Note: the PDK is modified. The flow below ran on ASAP7 with modified .lib files, in which the cells' delays, pin capacitances and power were randomly rescaled. The results are therefore not those of the original ASAP7. The other PDK files (.lef, .gds, wire RC) are unchanged.

`src/rtl/change_dispenser.sv`:
```
// Change dispenser: pays a change amount as 10/5/1 coins over a valid/ack
// handshake, tracking per-denomination inventory and reporting shortfall.
module change_dispenser #(
  parameter int CNT_W  = 4,
  parameter int INIT10 = 4,
  parameter int INIT5  = 4,
  parameter int INIT1  = 8
) (
  input  logic             clk,
  input  logic             rst,
  input  logic             dispense_in,
  input  logic [4:0]       change_in,
  input  logic             eject_ack,
  input  logic             refill,
  input  logic [1:0]       refill_sel,
  output logic             eject_valid,
  output logic [3:0]       eject_coin,
  output logic             busy,
  output logic             done,
  output logic             short,
  output logic [4:0]       owed,
  output logic             overrun,
  output logic [CNT_W-1:0] cnt10,
  output logic [CNT_W-1:0] cnt5,
  output logic [CNT_W-1:0] cnt1
);

  localparam logic [2:0] S_IDLE   = 3'd0;
  localparam logic [2:0] S_LOAD   = 3'd1;
  localparam logic [2:0] S_SELECT = 3'd2;
  localparam logic [2:0] S_EJECT  = 3'd3;
  localparam logic [2:0] S_DONE   = 3'd4;
  localparam logic [2:0] S_SHORT  = 3'd5;

  localparam logic [CNT_W-1:0] INIT10_C = CNT_W'(INIT10);
  localparam logic [CNT_W-1:0] INIT5_C  = CNT_W'(INIT5);
  localparam logic [CNT_W-1:0] INIT1_C  = CNT_W'(INIT1);

  logic [2:0]       state_q, state_d;
  logic [4:0]       rem_q, rem_d;
  logic [3:0]       coin_q, coin_d;
  logic [4:0]       owed_q, owed_d;
  logic [CNT_W-1:0] cnt10_q, cnt10_d;
  logic [CNT_W-1:0] cnt5_q, cnt5_d;
  logic [CNT_W-1:0] cnt1_q, cnt1_d;
  logic             xfer;

  // Saturating increment on refill; a simultaneous refill and payout cancel.
  function automatic logic [CNT_W-1:0] step_cnt(input logic [CNT_W-1:0] c,
                                                 input logic inc,
                                                 input logic dec);
    if (inc && !dec && c != '1) return c + CNT_W'(1);
    if (dec && !inc)            return c - CNT_W'(1);
    return c;
  endfunction

  assign xfer = (state_q == S_EJECT) && eject_ack;

  // NOTE: every signal assigned in this block gets a default first, so no latch is inferred.
  always_comb begin
    state_d = state_q;
    rem_d   = rem_q;
    coin_d  = coin_q;
    owed_d  = owed_q;
    case (state_q)
      S_IDLE: if (dispense_in) state_d = S_LOAD;
      S_LOAD: begin
        rem_d   = change_in;
        owed_d  = '0;
        state_d = S_SELECT;
      end
      S_SELECT: begin
        if (rem_q == 5'd0) begin
          state_d = S_DONE;
        end else if (rem_q >= 5'd10 && cnt10_q != '0) begin
          coin_d  = 4'd10;
          state_d = S_EJECT;
        end else if (rem_q >= 5'd5 && cnt5_q != '0) begin
          coin_d  = 4'd5;
          state_d = S_EJECT;
        end else if (cnt1_q != '0) begin
          coin_d  = 4'd1;
          state_d = S_EJECT;
        end else begin
          owed_d  = rem_q;
          state_d = S_SHORT;
        end
      end
      S_EJECT: if (eject_ack) begin
        // Selection guaranteed coin_q <= rem_q, so this cannot underflow.
        rem_d   = rem_q - {1'b0, coin_q};
        state_d = S_SELECT;
      end
      S_DONE:  state_d = S_IDLE;
      S_SHORT: state_d = S_IDLE;
      default: state_d = S_IDLE;
    endcase

    cnt10_d = step_cnt(cnt10_q, refill && refill_sel == 2'd2, xfer && coin_q == 4'd10);
    cnt5_d  = step_cnt(cnt5_q,  refill && refill_sel == 2'd1, xfer && coin_q == 4'd5);
    cnt1_d  = step_cnt(cnt1_q,  refill && refill_sel == 2'd0, xfer && coin_q == 4'd1);
  end

  // NOTE: state registers use non-blocking assignments so every flop samples pre-edge values.
  always_ff @(posedge clk) begin
    if (rst) begin
      state_q <= S_IDLE;
      rem_q   <= '0;
      coin_q  <= '0;
      owed_q  <= '0;
      cnt10_q <= INIT10_C;
      cnt5_q  <= INIT5_C;
      cnt1_q  <= INIT1_C;
    end else begin
      state_q <= state_d;
      rem_q   <= rem_d;
      coin_q  <= coin_d;
      owed_q  <= owed_d;
      cnt10_q <= cnt10_d;
      cnt5_q  <= cnt5_d;
      cnt1_q  <= cnt1_d;
    end
  end

  assign eject_valid = (state_q == S_EJECT);
  assign eject_coin  = eject_valid ? coin_q : 4'd0;
  assign busy        = (state_q != S_IDLE);
  assign done        = (state_q == S_DONE);
  assign short       = (state_q == S_SHORT);
  assign overrun     = dispense_in && busy;
  assign owed        = owed_q;
  assign cnt10       = cnt10_q;
  assign cnt5        = cnt5_q;
  assign cnt1        = cnt1_q;

endmodule

```
`config.mk`:
```
export PLATFORM = asap7
export DESIGN_NAME = change_dispenser
export DESIGN_NICKNAME = d
export VERILOG_FILES = /design/src/rtl/change_dispenser.sv
export SDC_FILE = /design/constraint.sdc
export NUM_CORES = 1
export LEC_CHECK = 0
export BUFFER_PORTS_ARGS = -buffer_cell BUFx2_ASAP7_75t_R
export CAP_MARGIN = 5
export CELL_PAD_IN_SITES_DETAIL_PLACEMENT = 0
export CELL_PAD_IN_SITES_GLOBAL_PLACEMENT = 2
export CORE_ASPECT_RATIO = 0.6
export CORE_UTILIZATION = 35
export CORNER = TC
export DETAILED_ROUTE_END_ITERATION = 10
export PLACE_DENSITY = 0.9
export SLEW_MARGIN = 20
export SYNTH_ARGS = -nofsm -noshare
export SYNTH_HDL_FRONTEND = slang
export SYNTH_SLANG_ARGS = --single-unit
export TC_NLDM_LIB_FILES = /design/modified/asap7sc7p5t_AO_RVT_TT_nldm_211120.lib /design/modified/asap7sc7p5t_INVBUF_RVT_TT_nldm_220122.lib /design/modified/asap7sc7p5t_OA_RVT_TT_nldm_211120.lib /design/modified/asap7sc7p5t_SIMPLE_RVT_TT_nldm_211120.lib /design/modified/asap7sc7p5t_SEQ_RVT_TT_nldm_220123.lib
export TNS_END_PERCENT = 10
```
`constraint.sdc`:
```
# times in ps, capacitances in fF
create_clock -name clk -period 407 [get_ports clk]
set_clock_uncertainty 15 [all_clocks]
set_input_delay 81.4 -clock clk [delete_from_list [all_inputs] [get_ports clk]]
set_output_delay 81.4 -clock clk [all_outputs]
set_load 5 [all_outputs]
```
`asap7_excerpts/config.mk`:
```
# Excerpt of asap7/config.mk
# The design's config.mk overrides what is set with ?=.
export DONT_USE_CELLS          = *x1p*_ASAP7* *xp*_ASAP7*
export DONT_USE_CELLS          += SDF* ICG*
export MIN_ROUTING_LAYER       ?= M2
export MIN_CLK_ROUTING_LAYER   ?= M4
export MAX_ROUTING_LAYER       ?= M7
```
`asap7_excerpts/tech.lef`:
```
# Excerpt of asap7/lef/asap7_tech_1x_201209.lef
LAYER M2
  TYPE ROUTING ;
  DIRECTION HORIZONTAL ;
  WIDTH 0.018 ;
  PITCH 0.045 0.036 ;
END M2
LAYER M3
  TYPE ROUTING ;
  DIRECTION VERTICAL ;
  PITCH 0.036 ;
  WIDTH 0.018 ;
END M3
LAYER M4
  TYPE ROUTING ;
  DIRECTION HORIZONTAL ;
  PITCH 0.048 ;
  WIDTH 0.024 ;
END M4
LAYER M5
  TYPE ROUTING ;
  DIRECTION VERTICAL ;
  PITCH 0.048 ;
  WIDTH 0.024 ;
END M5
LAYER M6
  TYPE ROUTING ;
  DIRECTION HORIZONTAL ;
  PITCH 0.064 ;
  WIDTH 0.032 ;
END M6
LAYER M7
  TYPE ROUTING ;
  DIRECTION VERTICAL ;
  PITCH 0.064 ;
  WIDTH 0.032 ;
  TYPE ROUTING ;
  DIRECTION VERTICAL ;
END M7
# Excerpt of asap7/lef/asap7sc7p5t_28_R_1x_220121a.lef
SITE asap7sc7p5t
  CLASS CORE ;
  SIZE 0.054 BY 0.270 ;
END asap7sc7p5t
```
`asap7_excerpts/setRC.tcl`:
```
# Excerpt of asap7/setRC.tcl
# Resistance in kohm and capacitance in fF, per um of wire. Final timing uses extracted values instead.
set_layer_rc -layer M2 -resistance 4.62311E-02 -capacitance 1.84542E-01
set_layer_rc -layer M3 -resistance 3.63251E-02 -capacitance 1.53955E-01
set_layer_rc -layer M4 -resistance 2.03083E-02 -capacitance 1.89434E-01
set_layer_rc -layer M5 -resistance 1.93005E-02 -capacitance 1.71593E-01
set_layer_rc -layer M6 -resistance 1.18619E-02 -capacitance 1.76146E-01
set_layer_rc -layer M7 -resistance 1.25311E-02 -capacitance 1.47030E-01
set_wire_rc -signal -resistance 3.23151E-02 -capacitance 1.73323E-01
set_wire_rc -clock -resistance 5.13971E-02 -capacitance 1.44549E-01
```
`asap7_excerpts/modified/cells.lib`:
```
/* Modified .lib (not the original ASAP7 values) */
/* An excerpt, not the whole library; the values are the modified ones that the flow read. Cells:
   for some kinds of gate, the type with the most instances after synthesis (run 1). Some cells of
   the worst setup path after synthesis (run 1) are included. Some of that path's arcs have their
   delay table, with only the index points near the path's slews and loads. Further tables are
   examples, with their first few index points only. Units and nominal conditions, the same in each
   file, are given once. Other cells, attributes and tables are omitted. */
/* /design/modified/asap7sc7p5t_AO_RVT_TT_nldm_211120.lib (modified) */
library (asap7sc7p5t_AO_RVT_TT_nldm_211120) {
  delay_model : table_lookup;
  capacitive_load_unit (1,ff);
  leakage_power_unit : "1pW";
  time_unit : "1ps";
  voltage_unit : "1V";
  nom_voltage : 0.7;
  lu_table_template (delay_template_7x7_x1) {
    variable_1 : input_net_transition;
    variable_2 : total_output_net_capacitance;
  }
  cell (AO21x1_ASAP7_75t_R) {
    area : 0.08748;
    leakage_power () {
      value : 82.5064;
    }
    pin (Y) {
      direction : output;
      function : "(A1 * A2) + (B)";
      max_capacitance : 46.08;
      timing () {
        related_pin : "A1";
        timing_sense : positive_unate;
        timing_type : combinational;
        cell_rise (delay_template_7x7_x1) {
          index_1 ("5, 10, 20");
          index_2 ("0.72, 1.44");
          values ( \
            "11.4434, 13.6894", \
            "12.2038, 14.4487", \
            "13.6005, 15.8478" \
          );
        }
      }
    }
    pin (A1) {
      direction : input;
      capacitance : 0.4337;
    }
    pin (A2) {
      direction : input;
      capacitance : 0.444616;
    }
    pin (B) {
      direction : input;
      capacitance : 0.445175;
    }
  }
}
/* /design/modified/asap7sc7p5t_INVBUF_RVT_TT_nldm_220122.lib (modified) */
library (asap7sc7p5t_INVBUF_RVT_TT_nldm_211120) {
  lu_table_template (delay_template_7x7_x1) {
    variable_1 : input_net_transition;
    variable_2 : total_output_net_capacitance;
  }
  power_lut_template (power_template_7x7_x1) {
    variable_1 : input_transition_time;
    variable_2 : total_output_net_capacitance;
  }
  cell (BUFx2_ASAP7_75t_R) {
    area : 0.0729;
    leakage_power () {
      value : 193.725;
    }
    pin (Y) {
      direction : output;
      function : "A";
      max_capacitance : 92.16;
      timing () {
        related_pin : "A";
        timing_sense : positive_unate;
        timing_type : combinational;
        cell_rise (delay_template_7x7_x1) {
          index_1 ("5, 10");
          index_2 ("1.44, 2.88, 5.76");
          values ( \
            "13.7113, 16.3958, 21.2332", \
            "15.1506, 17.7786, 22.7047" \
          );
        }
      }
    }
    pin (A) {
      direction : input;
      capacitance : 0.534279;
    }
  }
  cell (INVx1_ASAP7_75t_R) {
    area : 0.04374;
    leakage_power () {
      value : 43.9966;
    }
    pin (Y) {
      direction : output;
      function : "!A";
      max_capacitance : 46.08;
      timing () {
        related_pin : "A";
        timing_sense : negative_unate;
        timing_type : combinational;
        cell_rise (delay_template_7x7_x1) {
          index_1 ("20, 40, 80");
          index_2 ("2.88, 5.76, 11.52");
          values ( \
            "15.2385, 23.3694, 39.6301", \
            "20.33, 28.7726, 45.0094", \
            "27.8933, 39.1101, 56.1263" \
          );
        }
      }
      internal_power () {
        related_pin : "A";
        rise_power (power_template_7x7_x1) {
          index_1 ("5, 10");
          index_2 ("0.72, 1.44, 2.88");
          values ( \
            "0.131302, 0.134738, 0.137058", \
            "0.125536, 0.128777, 0.12977" \
          );
        }
      }
    }
    pin (A) {
      direction : input;
      capacitance : 0.712917;
    }
  }
  cell (INVx2_ASAP7_75t_R) {
    area : 0.05832;
    pin (Y) {
      direction : output;
      function : "!A";
      max_capacitance : 92.16;
      timing () {
        related_pin : "A";
        timing_sense : negative_unate;
        timing_type : combinational;
        cell_fall (delay_template_7x7_x1) {
          index_1 ("40, 80");
          index_2 ("2.88, 5.76, 11.52");
          values ( \
            "12.4378, 17.4467, 25.0294", \
            "16.4924, 23.5012, 33.6744" \
          );
        }
      }
    }
    pin (A) {
      direction : input;
      capacitance : 1.37173;
    }
  }
}
/* /design/modified/asap7sc7p5t_OA_RVT_TT_nldm_211120.lib (modified) */
library (asap7sc7p5t_OA_RVT_TT_nldm_211120) {
  lu_table_template (delay_template_7x7_x1) {
    variable_1 : input_net_transition;
    variable_2 : total_output_net_capacitance;
  }
  cell (OA21x2_ASAP7_75t_R) {
    area : 0.10206;
    leakage_power () {
      value : 165.374;
    }
    pin (Y) {
      direction : output;
      function : "(A1 * B) + (A2 * B)";
      max_capacitance : 92.16;
      timing () {
        related_pin : "A1";
        timing_sense : positive_unate;
        timing_type : combinational;
        cell_rise (delay_template_7x7_x1) {
          index_1 ("5, 10, 20");
          index_2 ("1.44, 2.88");
          values ( \
            "20.8246, 24.4656", \
            "22.3261, 25.9646", \
            "25.5943, 29.1776" \
          );
        }
      }
    }
    pin (A1) {
      direction : input;
      capacitance : 0.482575;
    }
    pin (A2) {
      direction : input;
      capacitance : 0.508855;
    }
    pin (B) {
      direction : input;
      capacitance : 0.498209;
    }
  }
}
/* /design/modified/asap7sc7p5t_SIMPLE_RVT_TT_nldm_211120.lib (modified) */
library (asap7sc7p5t_SIMPLE_RVT_TT_nldm_211120) {
  lu_table_template (delay_template_7x7_x1) {
    variable_1 : input_net_transition;
    variable_2 : total_output_net_capacitance;
  }
  power_lut_template (power_template_7x7_x1) {
    variable_1 : input_transition_time;
    variable_2 : total_output_net_capacitance;
  }
  cell (AND2x2_ASAP7_75t_R) {
    area : 0.08748;
    leakage_power () {
      value : 176.747;
    }
    pin (Y) {
      direction : output;
      function : "(A * B)";
      max_capacitance : 92.16;
      timing () {
        related_pin : "B";
        timing_sense : positive_unate;
        timing_type : combinational;
        cell_rise (delay_template_7x7_x1) {
          index_1 ("40, 80");
          index_2 ("2.88, 5.76");
          values ( \
            "35.1515, 41.9583", \
            "42.4057, 49.2646" \
          );
        }
      }
    }
    pin (A) {
      direction : input;
      capacitance : 0.531659;
    }
    pin (B) {
      direction : input;
      capacitance : 0.578954;
    }
  }
  cell (FAx1_ASAP7_75t_R) {
    area : 0.20412;
    leakage_power () {
      value : 150.654;
    }
    pin (CON) {
      direction : output;
      function : "(!A * !B) + (!A * !CI) + (!B * !CI)";
      max_capacitance : 46.08;
      timing () {
        related_pin : "A";
        timing_sense : negative_unate;
        timing_type : combinational;
        cell_rise (delay_template_7x7_x1) {
          index_1 ("5, 10");
          index_2 ("0.72, 1.44");
          values ( \
            "11.8519, 15.3286", \
            "12.8391, 16.349" \
          );
        }
      }
    }
    pin (SN) {
      direction : output;
      function : "(A * B * !CI) + (A * !B * CI) + (!A * B * CI) + (!A * !B * !CI)";
      max_capacitance : 46.08;
    }
    pin (A) {
      direction : input;
      capacitance : 1.84523;
    }
    pin (B) {
      direction : input;
      capacitance : 2.01668;
    }
    pin (CI) {
      direction : input;
      capacitance : 1.5094;
    }
  }
  cell (NAND2x1_ASAP7_75t_R) {
    area : 0.08748;
    leakage_power () {
      value : 91.2355;
    }
    pin (Y) {
      direction : output;
      function : "(!A) + (!B)";
      max_capacitance : 46.08;
      timing () {
        related_pin : "A";
        timing_sense : negative_unate;
        timing_type : combinational;
        cell_rise (delay_template_7x7_x1) {
          index_1 ("5, 10");
          index_2 ("0.72, 1.44");
          values ( \
            "9.02808, 11.6069", \
            "10.5205, 13.184" \
          );
        }
      }
    }
    pin (A) {
      direction : input;
      capacitance : 0.92087;
    }
    pin (B) {
      direction : input;
      capacitance : 0.921008;
    }
  }
  cell (NOR2x1_ASAP7_75t_R) {
    area : 0.08748;
    leakage_power () {
      value : 68.1121;
    }
    pin (Y) {
      direction : output;
      function : "(!A * !B)";
      max_capacitance : 46.08;
      timing () {
        related_pin : "A";
        timing_sense : negative_unate;
        timing_type : combinational;
        cell_rise (delay_template_7x7_x1) {
          index_1 ("5, 10, 20");
          index_2 ("0.72, 1.44");
          values ( \
            "6.2674, 8.16202", \
            "7.28277, 9.19235", \
            "8.89489, 11.0198" \
          );
        }
      }
    }
    pin (A) {
      direction : input;
      capacitance : 1.01137;
    }
    pin (B) {
      direction : input;
      capacitance : 1.02735;
    }
  }
  cell (OR3x1_ASAP7_75t_R) {
    area : 0.08748;
    leakage_power () {
      value : 125.459;
    }
    pin (Y) {
      direction : output;
      function : "(A) + (B) + (C)";
      max_capacitance : 46.08;
      timing () {
        related_pin : "A";
        timing_sense : positive_unate;
        timing_type : combinational;
        cell_fall (delay_template_7x7_x1) {
          index_1 ("5, 10, 20, 40");
          index_2 ("2.88, 5.76, 11.52");
          values ( \
            "41.278, 53.3006, 75.7056", \
            "42.4737, 54.5267, 76.8909", \
            "45.8133, 57.875, 80.2784", \
            "52.3855, 64.4146, 86.8553" \
          );
        }
      }
      internal_power () {
        related_pin : "C";
        rise_power (power_template_7x7_x1) {
          index_1 ("5, 10, 20");
          index_2 ("0.72, 1.44");
          values ( \
            "0.102394, 0.106678", \
            "0.098619, 0.102823", \
            "0.0946895, 0.0979771" \
          );
        }
      }
    }
    pin (A) {
      direction : input;
      capacitance : 0.697981;
    }
    pin (B) {
      direction : input;
      capacitance : 0.652613;
    }
    pin (C) {
      direction : input;
      capacitance : 0.652951;
    }
  }
  cell (XOR2x2_ASAP7_75t_R) {
    area : 0.16038;
    leakage_power () {
      value : 172.292;
    }
    pin (Y) {
      direction : output;
      function : "(A * !B) + (!A * B)";
      max_capacitance : 92.16;
      timing () {
        related_pin : "A";
        timing_sense : positive_unate;
        timing_type : combinational;
        when : "!B";
        cell_rise (delay_template_7x7_x1) {
          index_1 ("5, 10, 20");
          index_2 ("1.44, 2.88");
          values ( \
            "22.6214, 26.4579", \
            "23.806, 27.6399", \
            "26.0026, 29.8185" \
          );
        }
      }
    }
    pin (A) {
      direction : input;
      capacitance : 0.920837;
    }
    pin (B) {
      direction : input;
      capacitance : 0.972031;
    }
  }
}
/* /design/modified/asap7sc7p5t_SEQ_RVT_TT_nldm_220123.lib (modified) */
library (asap7sc7p5t_SEQ_RVT_TT_nldm_220123) {
  lu_table_template (delay_template_7x7) {
    variable_1 : input_net_transition;
    variable_2 : total_output_net_capacitance;
  }
  power_lut_template (passive_power_template_7x1) {
    variable_1 : input_transition_time;
  }
  cell (DFFHQNx1_ASAP7_75t_R) {
    area : 0.2916;
    leakage_power () {
      value : 167.708;
    }
    pin (QN) {
      direction : output;
      function : "IQN";
      max_capacitance : 46.08;
      timing () {
        related_pin : "CLK";
        timing_sense : non_unate;
        timing_type : rising_edge;
        cell_rise (delay_template_7x7) {
          index_1 ("5, 10, 20");
          index_2 ("1.44, 2.88, 5.76");
          values ( \
            "39.854, 45.9651, 56.2119", \
            "41.1871, 47.2994, 57.5449", \
            "43.697, 49.8087, 60.055" \
          );
        }
      }
    }
    pin (CLK) {
      direction : input;
      capacitance : 0.545946;
      internal_power () {
        when : "(!D * !QN)";
        fall_power (passive_power_template_7x1) {
          index_1 ("5, 10");
          values ( \
            "0.45907, 0.456324" \
          );
        }
      }
    }
    pin (D) {
      direction : input;
      capacitance : 0.642645;
    }
    ff (IQN,IQNN) {
      clocked_on : "CLK";
      next_state : "!D";
    }
  }
}
```
The following results are with the modified .lib, not the original.
== Use of the excerpt's cells after synthesis (run 1) ==
Cells by type
  INVx1: number 33, area of all instances 1.443 um2
  DFFHQNx1: number 28, area of all instances 8.165 um2
  OR3x1: number 18, area of all instances 1.575 um2
  BUFx2: number 18, area of all instances 1.312 um2
  AND2x2: number 15, area of all instances 1.312 um2
  AO21x1: number 12, area of all instances 1.050 um2
  NOR2x1: number 11, area of all instances 0.962 um2
  OA21x2: number 9, area of all instances 0.919 um2
  NAND2x1: number 9, area of all instances 0.787 um2
  INVx2: number 3, area of all instances 0.175 um2
  FAx1: number 2, area of all instances 0.408 um2
  XOR2x2: number 1, area of all instances 0.160 um2
  other types (23): number 99, area of all instances 12.218 um2
  total: number 258, area of all instances 30.487 um2

== Cell delays on the worst setup path before layout (run 1) ==
Ideal clock, no wire load.
Start of the path
  kind: reg2out
  clock arrival at the launching flip-flop: 0.0 ps
Arc by arc
  DFFHQNx1: timing arc CLK -> QN, edges rise -> rise, input slew 0.0 ps, output load 5.17 fF, arc delay 52.8 ps, output arrival 52.8 ps
  INVx2: timing arc A -> Y, edges rise -> fall, input slew 43.0 ps, output load 4.09 fF, arc delay 14.9 ps, output arrival 67.7 ps
  OR3x1: timing arc A -> Y, edges fall -> fall, input slew 16.7 ps, output load 4.21 fF, arc delay 50.3 ps, output arrival 117.9 ps
  INVx1: timing arc A -> Y, edges fall -> rise, input slew 40.4 ps, output load 9.38 fF, arc delay 39.1 ps, output arrival 157.0 ps
  AND2x2: timing arc B -> Y, edges rise -> rise, input slew 62.0 ps, output load 5.00 fF, arc delay 44.2 ps, output arrival 201.2 ps
At the end point
  arrival time: 201.2 ps
  required time: 310.6 ps
  slack: 109.4 ps

The following results are with the modified .lib, not the original.
==> reports/metrics.cfg, run 1 <==
[outcome]
status = finished clean

[clock_network]
cts_hold_buffers = 0
clock_latency_ps = 46
clkTransAtPathRegs_ps = 26
clk_path_buf_depth = 2
cts_root_buf = BUFx4
cts_inserted_buffers = 3
cts_sinks = 28
cts_tree = built
post_cts_resized = 0
htree_levels = 1
cts_setup_buffers = 0

[synth]
synthAdderAreaFrac = 0.02200
synth-compound-area-share = 0.2410
synth-xor-area-share = 0.005261
synth_cell_types = 35
avgSynthCellArea_um2 = 0.1182
syn_area_um2 = 30.49
synth_cells = 258
synth-simple-area-share = 0.3505
synth_comb_area_leader = simple AND/OR/NAND/NOR gates
ys_ff_latch = 28
synth_nets = 272
seq_area_frac_synth = 0.2678
yosys_warnings = 1

[grt]
groute.usage.overall = 0.06256
grt_pass1_vias = 2095
grt_pass1_wl_um = 1042
grt-ovfl-total = 0
grt_start_max_net_pins = 16

[finish]
num-fill-cells = 455
final_cell_mix = BUFx2, INVx1, DFFHQNx1
drive_above_1_share = 0.3321
fin_cells = 329
utilization = 0.3966
fin_area_um2 = 33.37
nets = 292
final_common_cell = BUFx2
num_antenna_cells = 0
areaGrowthSynthToFinish_pct = 9.468

[worst_hold_path]
hold_path_class = flip-flop to flip-flop
min_to = coin_q[0]$_SDFFE_PP0P_
hold_start = coin_q[0]$_SDFFE_PP0P_
worstHoldPathCells = 1

[placement]
hpwl_um = 512.9
post_dp_cell_area_um2 = 32.95
place.gp.congestion = 0.5190
pre_cts_slack_ps = 89.28
dp.cells = 325
io_buffers = 37

[floorplanning]
std_cell_rows = 26
die_x_um = 14.05
core_area_um2 = 84.16
fp.dieH_um = 9.229
ios = 38
start_util = 0.3623
dieArea_um2 = 129.6

[power]
seqPwrFrac = 0.457
p_per_area_nw_per_um2 = 5210
peakVddDrop_v = 0.001424
power.leakage_uw = 0.02969
p_comb_frac = 0.306
p_switching_uw = 68.96
swShare = 0.3966
p_int_uw = 104.9
clkPwrFrac = 0.237

[routing]
drtIter0Drc = 60
antenna_left = 0
vias_per_cell = 7.097
drtPass1Iterations = 2
drt-total-wl_um = 649
routedWlPerCell_um = 1.973
vias = 2335
route.detailed.drc = 0

[worst_setup_path]
reg2reg_from = state_q[1]$_SDFFE_PP0P_
cp.required_ps = 311
path_class = flip-flop to output port
r2r_slack_ps = 108
arrival_ps = 267
end_kind = output port
cp-start-kind = flip-flop
crit_fanout = 11
rr_worst_depth = 5
timing.rr.end = cnt5[3]$_SDFFE_PP0P_

[sta]
drv_slew = 0
finalSetupViolations = 0
report.final.hold_viol_count = 0
worst_pin_slew_ps = 82.13
fin_crit_sh = 0.8934
setup_tns_ps = 0
rsz0062_at_grt = false
max-slew-margin-rel = 0.7433
setup_ws_ps = 43.38
timing.fmax_ghz = 2.750
period_minus_slack_ps = 363.6

[job]
maxCapViolCount = 0

[cells by family (layout without fill, tap and decap cells)]
| family | Yosys count | after routing |
|---|---|---|
| simple gates | 108 | 108 |
| xor+xnor | 1 | 1 |
| buf+inv | 59 | 78 |
| flops | 28 | 28 |
| fa+ha+maj | 4 | 4 |
| compound gates | 58 | 58 |
[per-layer routing]
layer	share of wire	wire length, um	vias to the layer above	track usage
M7	0	0	-	0
M3	0.40	261	134	0.09643
M2	0.47	304	1241	0.1722
M1	-	-	941	-
M4	0.11	70	19	0.02971
M5	0.020	13	0	0.009674
M6	0	0	0	0
[Yosys cell counts, drive strengths merged]
cell type | number | share of area
NAND3 | 2 | 0.011
AOI21 | 7 | 0.027
NOR3 | 8 | 0.042
AO21 | 12 | 0.034
FA | 2 | 0.013
AOI22 | 2 | 0.0096
NAND2 | 9 | 0.026
BUF | 23 | 0.060
MAJ | 2 | 0.0086
AND5 | 6 | 0.023
OAI21 | 6 | 0.023
AO31 | 1 | 0.0077
AND4 | 14 | 0.047
OR4 | 7 | 0.024
XOR2 | 1 | 0.0053
AOI211 | 2 | 0.011
INV | 36 | 0.053
AO221 | 3 | 0.015
OA31 | 4 | 0.029
OA211 | 6 | 0.023
OA21 | 9 | 0.030
AND2 | 15 | 0.043
OR3 | 18 | 0.052
AO32 | 3 | 0.011
AOI221 | 3 | 0.020
NOR2 | 11 | 0.032
OR2 | 6 | 0.017
AND3 | 12 | 0.034
DFFHQN | 28 | 0.27
[worst max-delay path, cell delays in order (launching register included)]
cell	delay, ps
DFFHQNx1	69
OR3x1	64
INVx1	33
AND2x2	31
BUFx2	22
[area by class of cell]
cell class	instances	area (um^2)	share of cell area
Tap cell	52	1.516	0.04543
Sequential cell	28	8.165	0.2446
Clock buffer	4	0.4228	0.01267
Multi-Input combinational cell	171	18.87	0.5653
Timing Repair Buffer	38	2.785	0.08344
Inverter	36	1.618	0.04849
[how the worst max path moves through the flow]
stage | startpoint | endpoint | slack [ps] | cells past startpoint
2_1_floorplan | state_q[2]$_SDFFE_PP0P_ | eject_coin[0] | 109 | 4
4_1_cts | state_q[1]$_SDFFE_PP0P_ | eject_coin[2] | 43 | 4
5_1_grt | state_q[2]$_SDFFE_PP0P_ | eject_coin[2] | 34 | 5
3_5_place_dp | eject_ack | cnt5[3]$_SDFFE_PP0P_ | 89 | 6
3_3_place_gp | eject_ack | cnt5[3]$_SDFFE_PP0P_ | 92 | 6
6_report | state_q[1]$_SDFFE_PP0P_ | eject_coin[2] | 43 | 4
[per-stage QoR]
stage                     power (uW)  hold WS, ps
after floorplan                129.4        27.26
after global placement         135.3        28.87
after detailed placement       135.3        29.67
after CTS                      174.8        29.36
after global routing           180.6        30.41
final                          173.9        29.06
[power by group through the flow]
stage,combinational [uW],sequential (uW),clock [uW]
after detailed placement,53.0,82.3,0
after global placement,53.1,82.3,0
after floorplan,52.6,76.8,0
after global routing,55.9,80.0,44.6
final,53.2,79.5,41.2
after CTS,53.3,79.5,42.1
[sequential cells by signal, summed over array words and instances (netlist names)]
signal and flops:
owed 5, rem_q 5, cnt5 4, cnt1 4
cnt10 4, coin_q 3, state_q 3
(Power assumes the default switching activity.)
==> run 2: changes to the inputs <==
--- a/config.mk
+++ b/config.mk
@@ -6,12 +6,13 @@
 export NUM_CORES = 1
 export LEC_CHECK = 0
 export BUFFER_PORTS_ARGS = -buffer_cell BUFx2_ASAP7_75t_R
-export CAP_MARGIN = 5
+export CAP_MARGIN = 20
 export CELL_PAD_IN_SITES_DETAIL_PLACEMENT = 0
 export CELL_PAD_IN_SITES_GLOBAL_PLACEMENT = 2
 export CORE_ASPECT_RATIO = 0.6
 export CORE_UTILIZATION = 35
 export CORNER = TC
+export CTS_BUF_LIST = BUFx8_ASAP7_75t_R
 export DETAILED_ROUTE_END_ITERATION = 10
 export PLACE_DENSITY = 0.9
 export SLEW_MARGIN = 20
The following results are with the modified .lib, not the original.
==> reports/metrics.cfg, run 2 (same netlist as run 1, synthesis figures left out) <==
[placement]
place.gp.congestion = 0.5190
hpwl_um = 512.9
pre_cts_slack_ps = 89.28
io_buffers = 37

[clock_network]
cts_sinks = 28
cts_root_buf = BUFx8
htree_levels = 1
cts_tree = built
post_cts_resized = 0
clkTransAtPathRegs_ps = 16
clock_latency_ps = 38
cts_hold_buffers = 0
cts_inserted_buffers = 3
cts_setup_buffers = 0
clk_path_buf_depth = 2

[power]
clkPwrFrac = 0.286
p_per_area_nw_per_um2 = 5555
p_int_uw = 117.2
peakVddDrop_v = 0.001643
p_comb_frac = 0.285
swShare = 0.3727
seqPwrFrac = 0.429
p_switching_uw = 69.68
power.leakage_uw = 0.03035

[grt]
groute.usage.overall = 0.06278
grt-ovfl-total = 0
grt_pass1_vias = 2110
grt_pass1_wl_um = 1044
grt_start_max_net_pins = 16

[floorplanning]
fp.dieH_um = 9.229
ios = 38
die_x_um = 14.05
start_util = 0.3623
dieArea_um2 = 129.6
std_cell_rows = 26
core_area_um2 = 84.16

[worst_setup_path]
cp-start-kind = flip-flop
cp_top_family = simple AND/OR/NAND/NOR gates
end_kind = output port
cp.depth = 4
crit_fanout = 11
slowest_delay_ps = 66
arrival_ps = 258
rr_worst_depth = 5
slowest_stage = DFFHQNx1
crit_path_cell_trace = OR3x1, INVx1, AND2x2, BUFx2
cp.required_ps = 311
path_class = flip-flop to output port
critPathBufInv = 2

[sta]
setup_ws_ps = 52.92
setup_tns_ps = 0
report.final.hold_viol_count = 0
timing.fmax_ghz = 2.824
worst_pin_slew_ps = 80.85
period_minus_slack_ps = 354.1
fin_crit_sh = 0.8700
finalSetupViolations = 0
max-slew-margin-rel = 0.7473
rsz0062_at_grt = false
drv_slew = 0

[routing]
drt-total-wl_um = 646
wl_m4_um = 70
vias = 2329
route.m3.wl_um = 258
route.detailed.drc = 0
wl_m2_um = 304
antenna_left = 0
drtIter0Drc = 66
routedWlPerCell_um = 1.964
vias_per_cell = 7.079
drtPass1Iterations = 3

[finish]
num_antenna_cells = 0
nets = 292
final_common_cell = BUFx2
num-fill-cells = 455
final_cell_mix = BUFx2, INVx1, DFFHQNx1
areaGrowthSynthToFinish_pct = 10.38
utilization = 0.3999
drive_above_1_share = 0.3321

[worst_hold_path]
worstHoldPathCells = 1
hold_path_class = flip-flop to flip-flop

[outcome]
status = finished clean

[job]
maxCapViolCount = 0

[run 2: changes by cell type in the layout (fill, tap and decap cells not counted)]
cell    change
BUFx4       -3
BUFx4f      -1
BUFx8       +4
[run 2: routing by layer]
layer,up-vias,GRT usage,share of wire
M3,136,0.09667,0.40
M2,1233,0.1722,0.47
M6,0,0,0
M1,941,-,-
M5,0,0.01064,0.020
M7,-,0,0
M4,19,0.02971,0.11
[run 2: stage by stage]
| stage | hold slack, ps | total power [uW] | area [um^2] | std cells |
|---|---|---|---|---|
| after floorplan | 27.26 | 129.4 | 30.49 | 258 |
| after global placement | 28.87 | 135.3 | 32.95 | 325 |
| after detailed placement | 29.67 | 135.3 | 32.95 | 325 |
| after CTS | 29.53 | 187.8 | 33.65 | 329 |
| after global routing | 30.65 | 193.4 | 33.65 | 329 |
| final | 29.30 | 186.9 | 33.65 | 329 |
[run 2: worst paths after layout]
kind	startpoint	to	slack, ps
setup / recovery	state_q[1]$_SDFFE_PP0P_	eject_coin[2]	53
hold / removal	coin_q[0]$_SDFFE_PP0P_	coin_q[0]$_SDFFE_PP0P_	29
setup reg to reg	state_q[1]$_SDFFE_PP0P_	cnt5[3]$_SDFFE_PP0P_	110
hold reg to reg	coin_q[0]$_SDFFE_PP0P_	coin_q[0]$_SDFFE_PP0P_	29
[run 2: cell type report]
cell class              instances  area, um^2  share of cell area
multi-input cells             171       18.87              0.5607
well taps                      52       1.516             0.04506
inverters                      36       1.618             0.04809
clock buffers                   4      0.6998             0.02080
repair buffers                 38       2.785             0.08276
flip-flops and latches         28       8.165              0.2426
[run 2: power groups by stage]
stage | logic (uW) | registers (uW) | clock network (uW)
detailed placement | 53.0 | 82.3 | 0
CTS | 53.3 | 80.1 | 54.4
finish | 53.2 | 80.2 | 53.5
floorplan | 52.6 | 76.8 | 0
global route | 55.9 | 80.6 | 56.9
global placement | 53.1 | 82.3 | 0
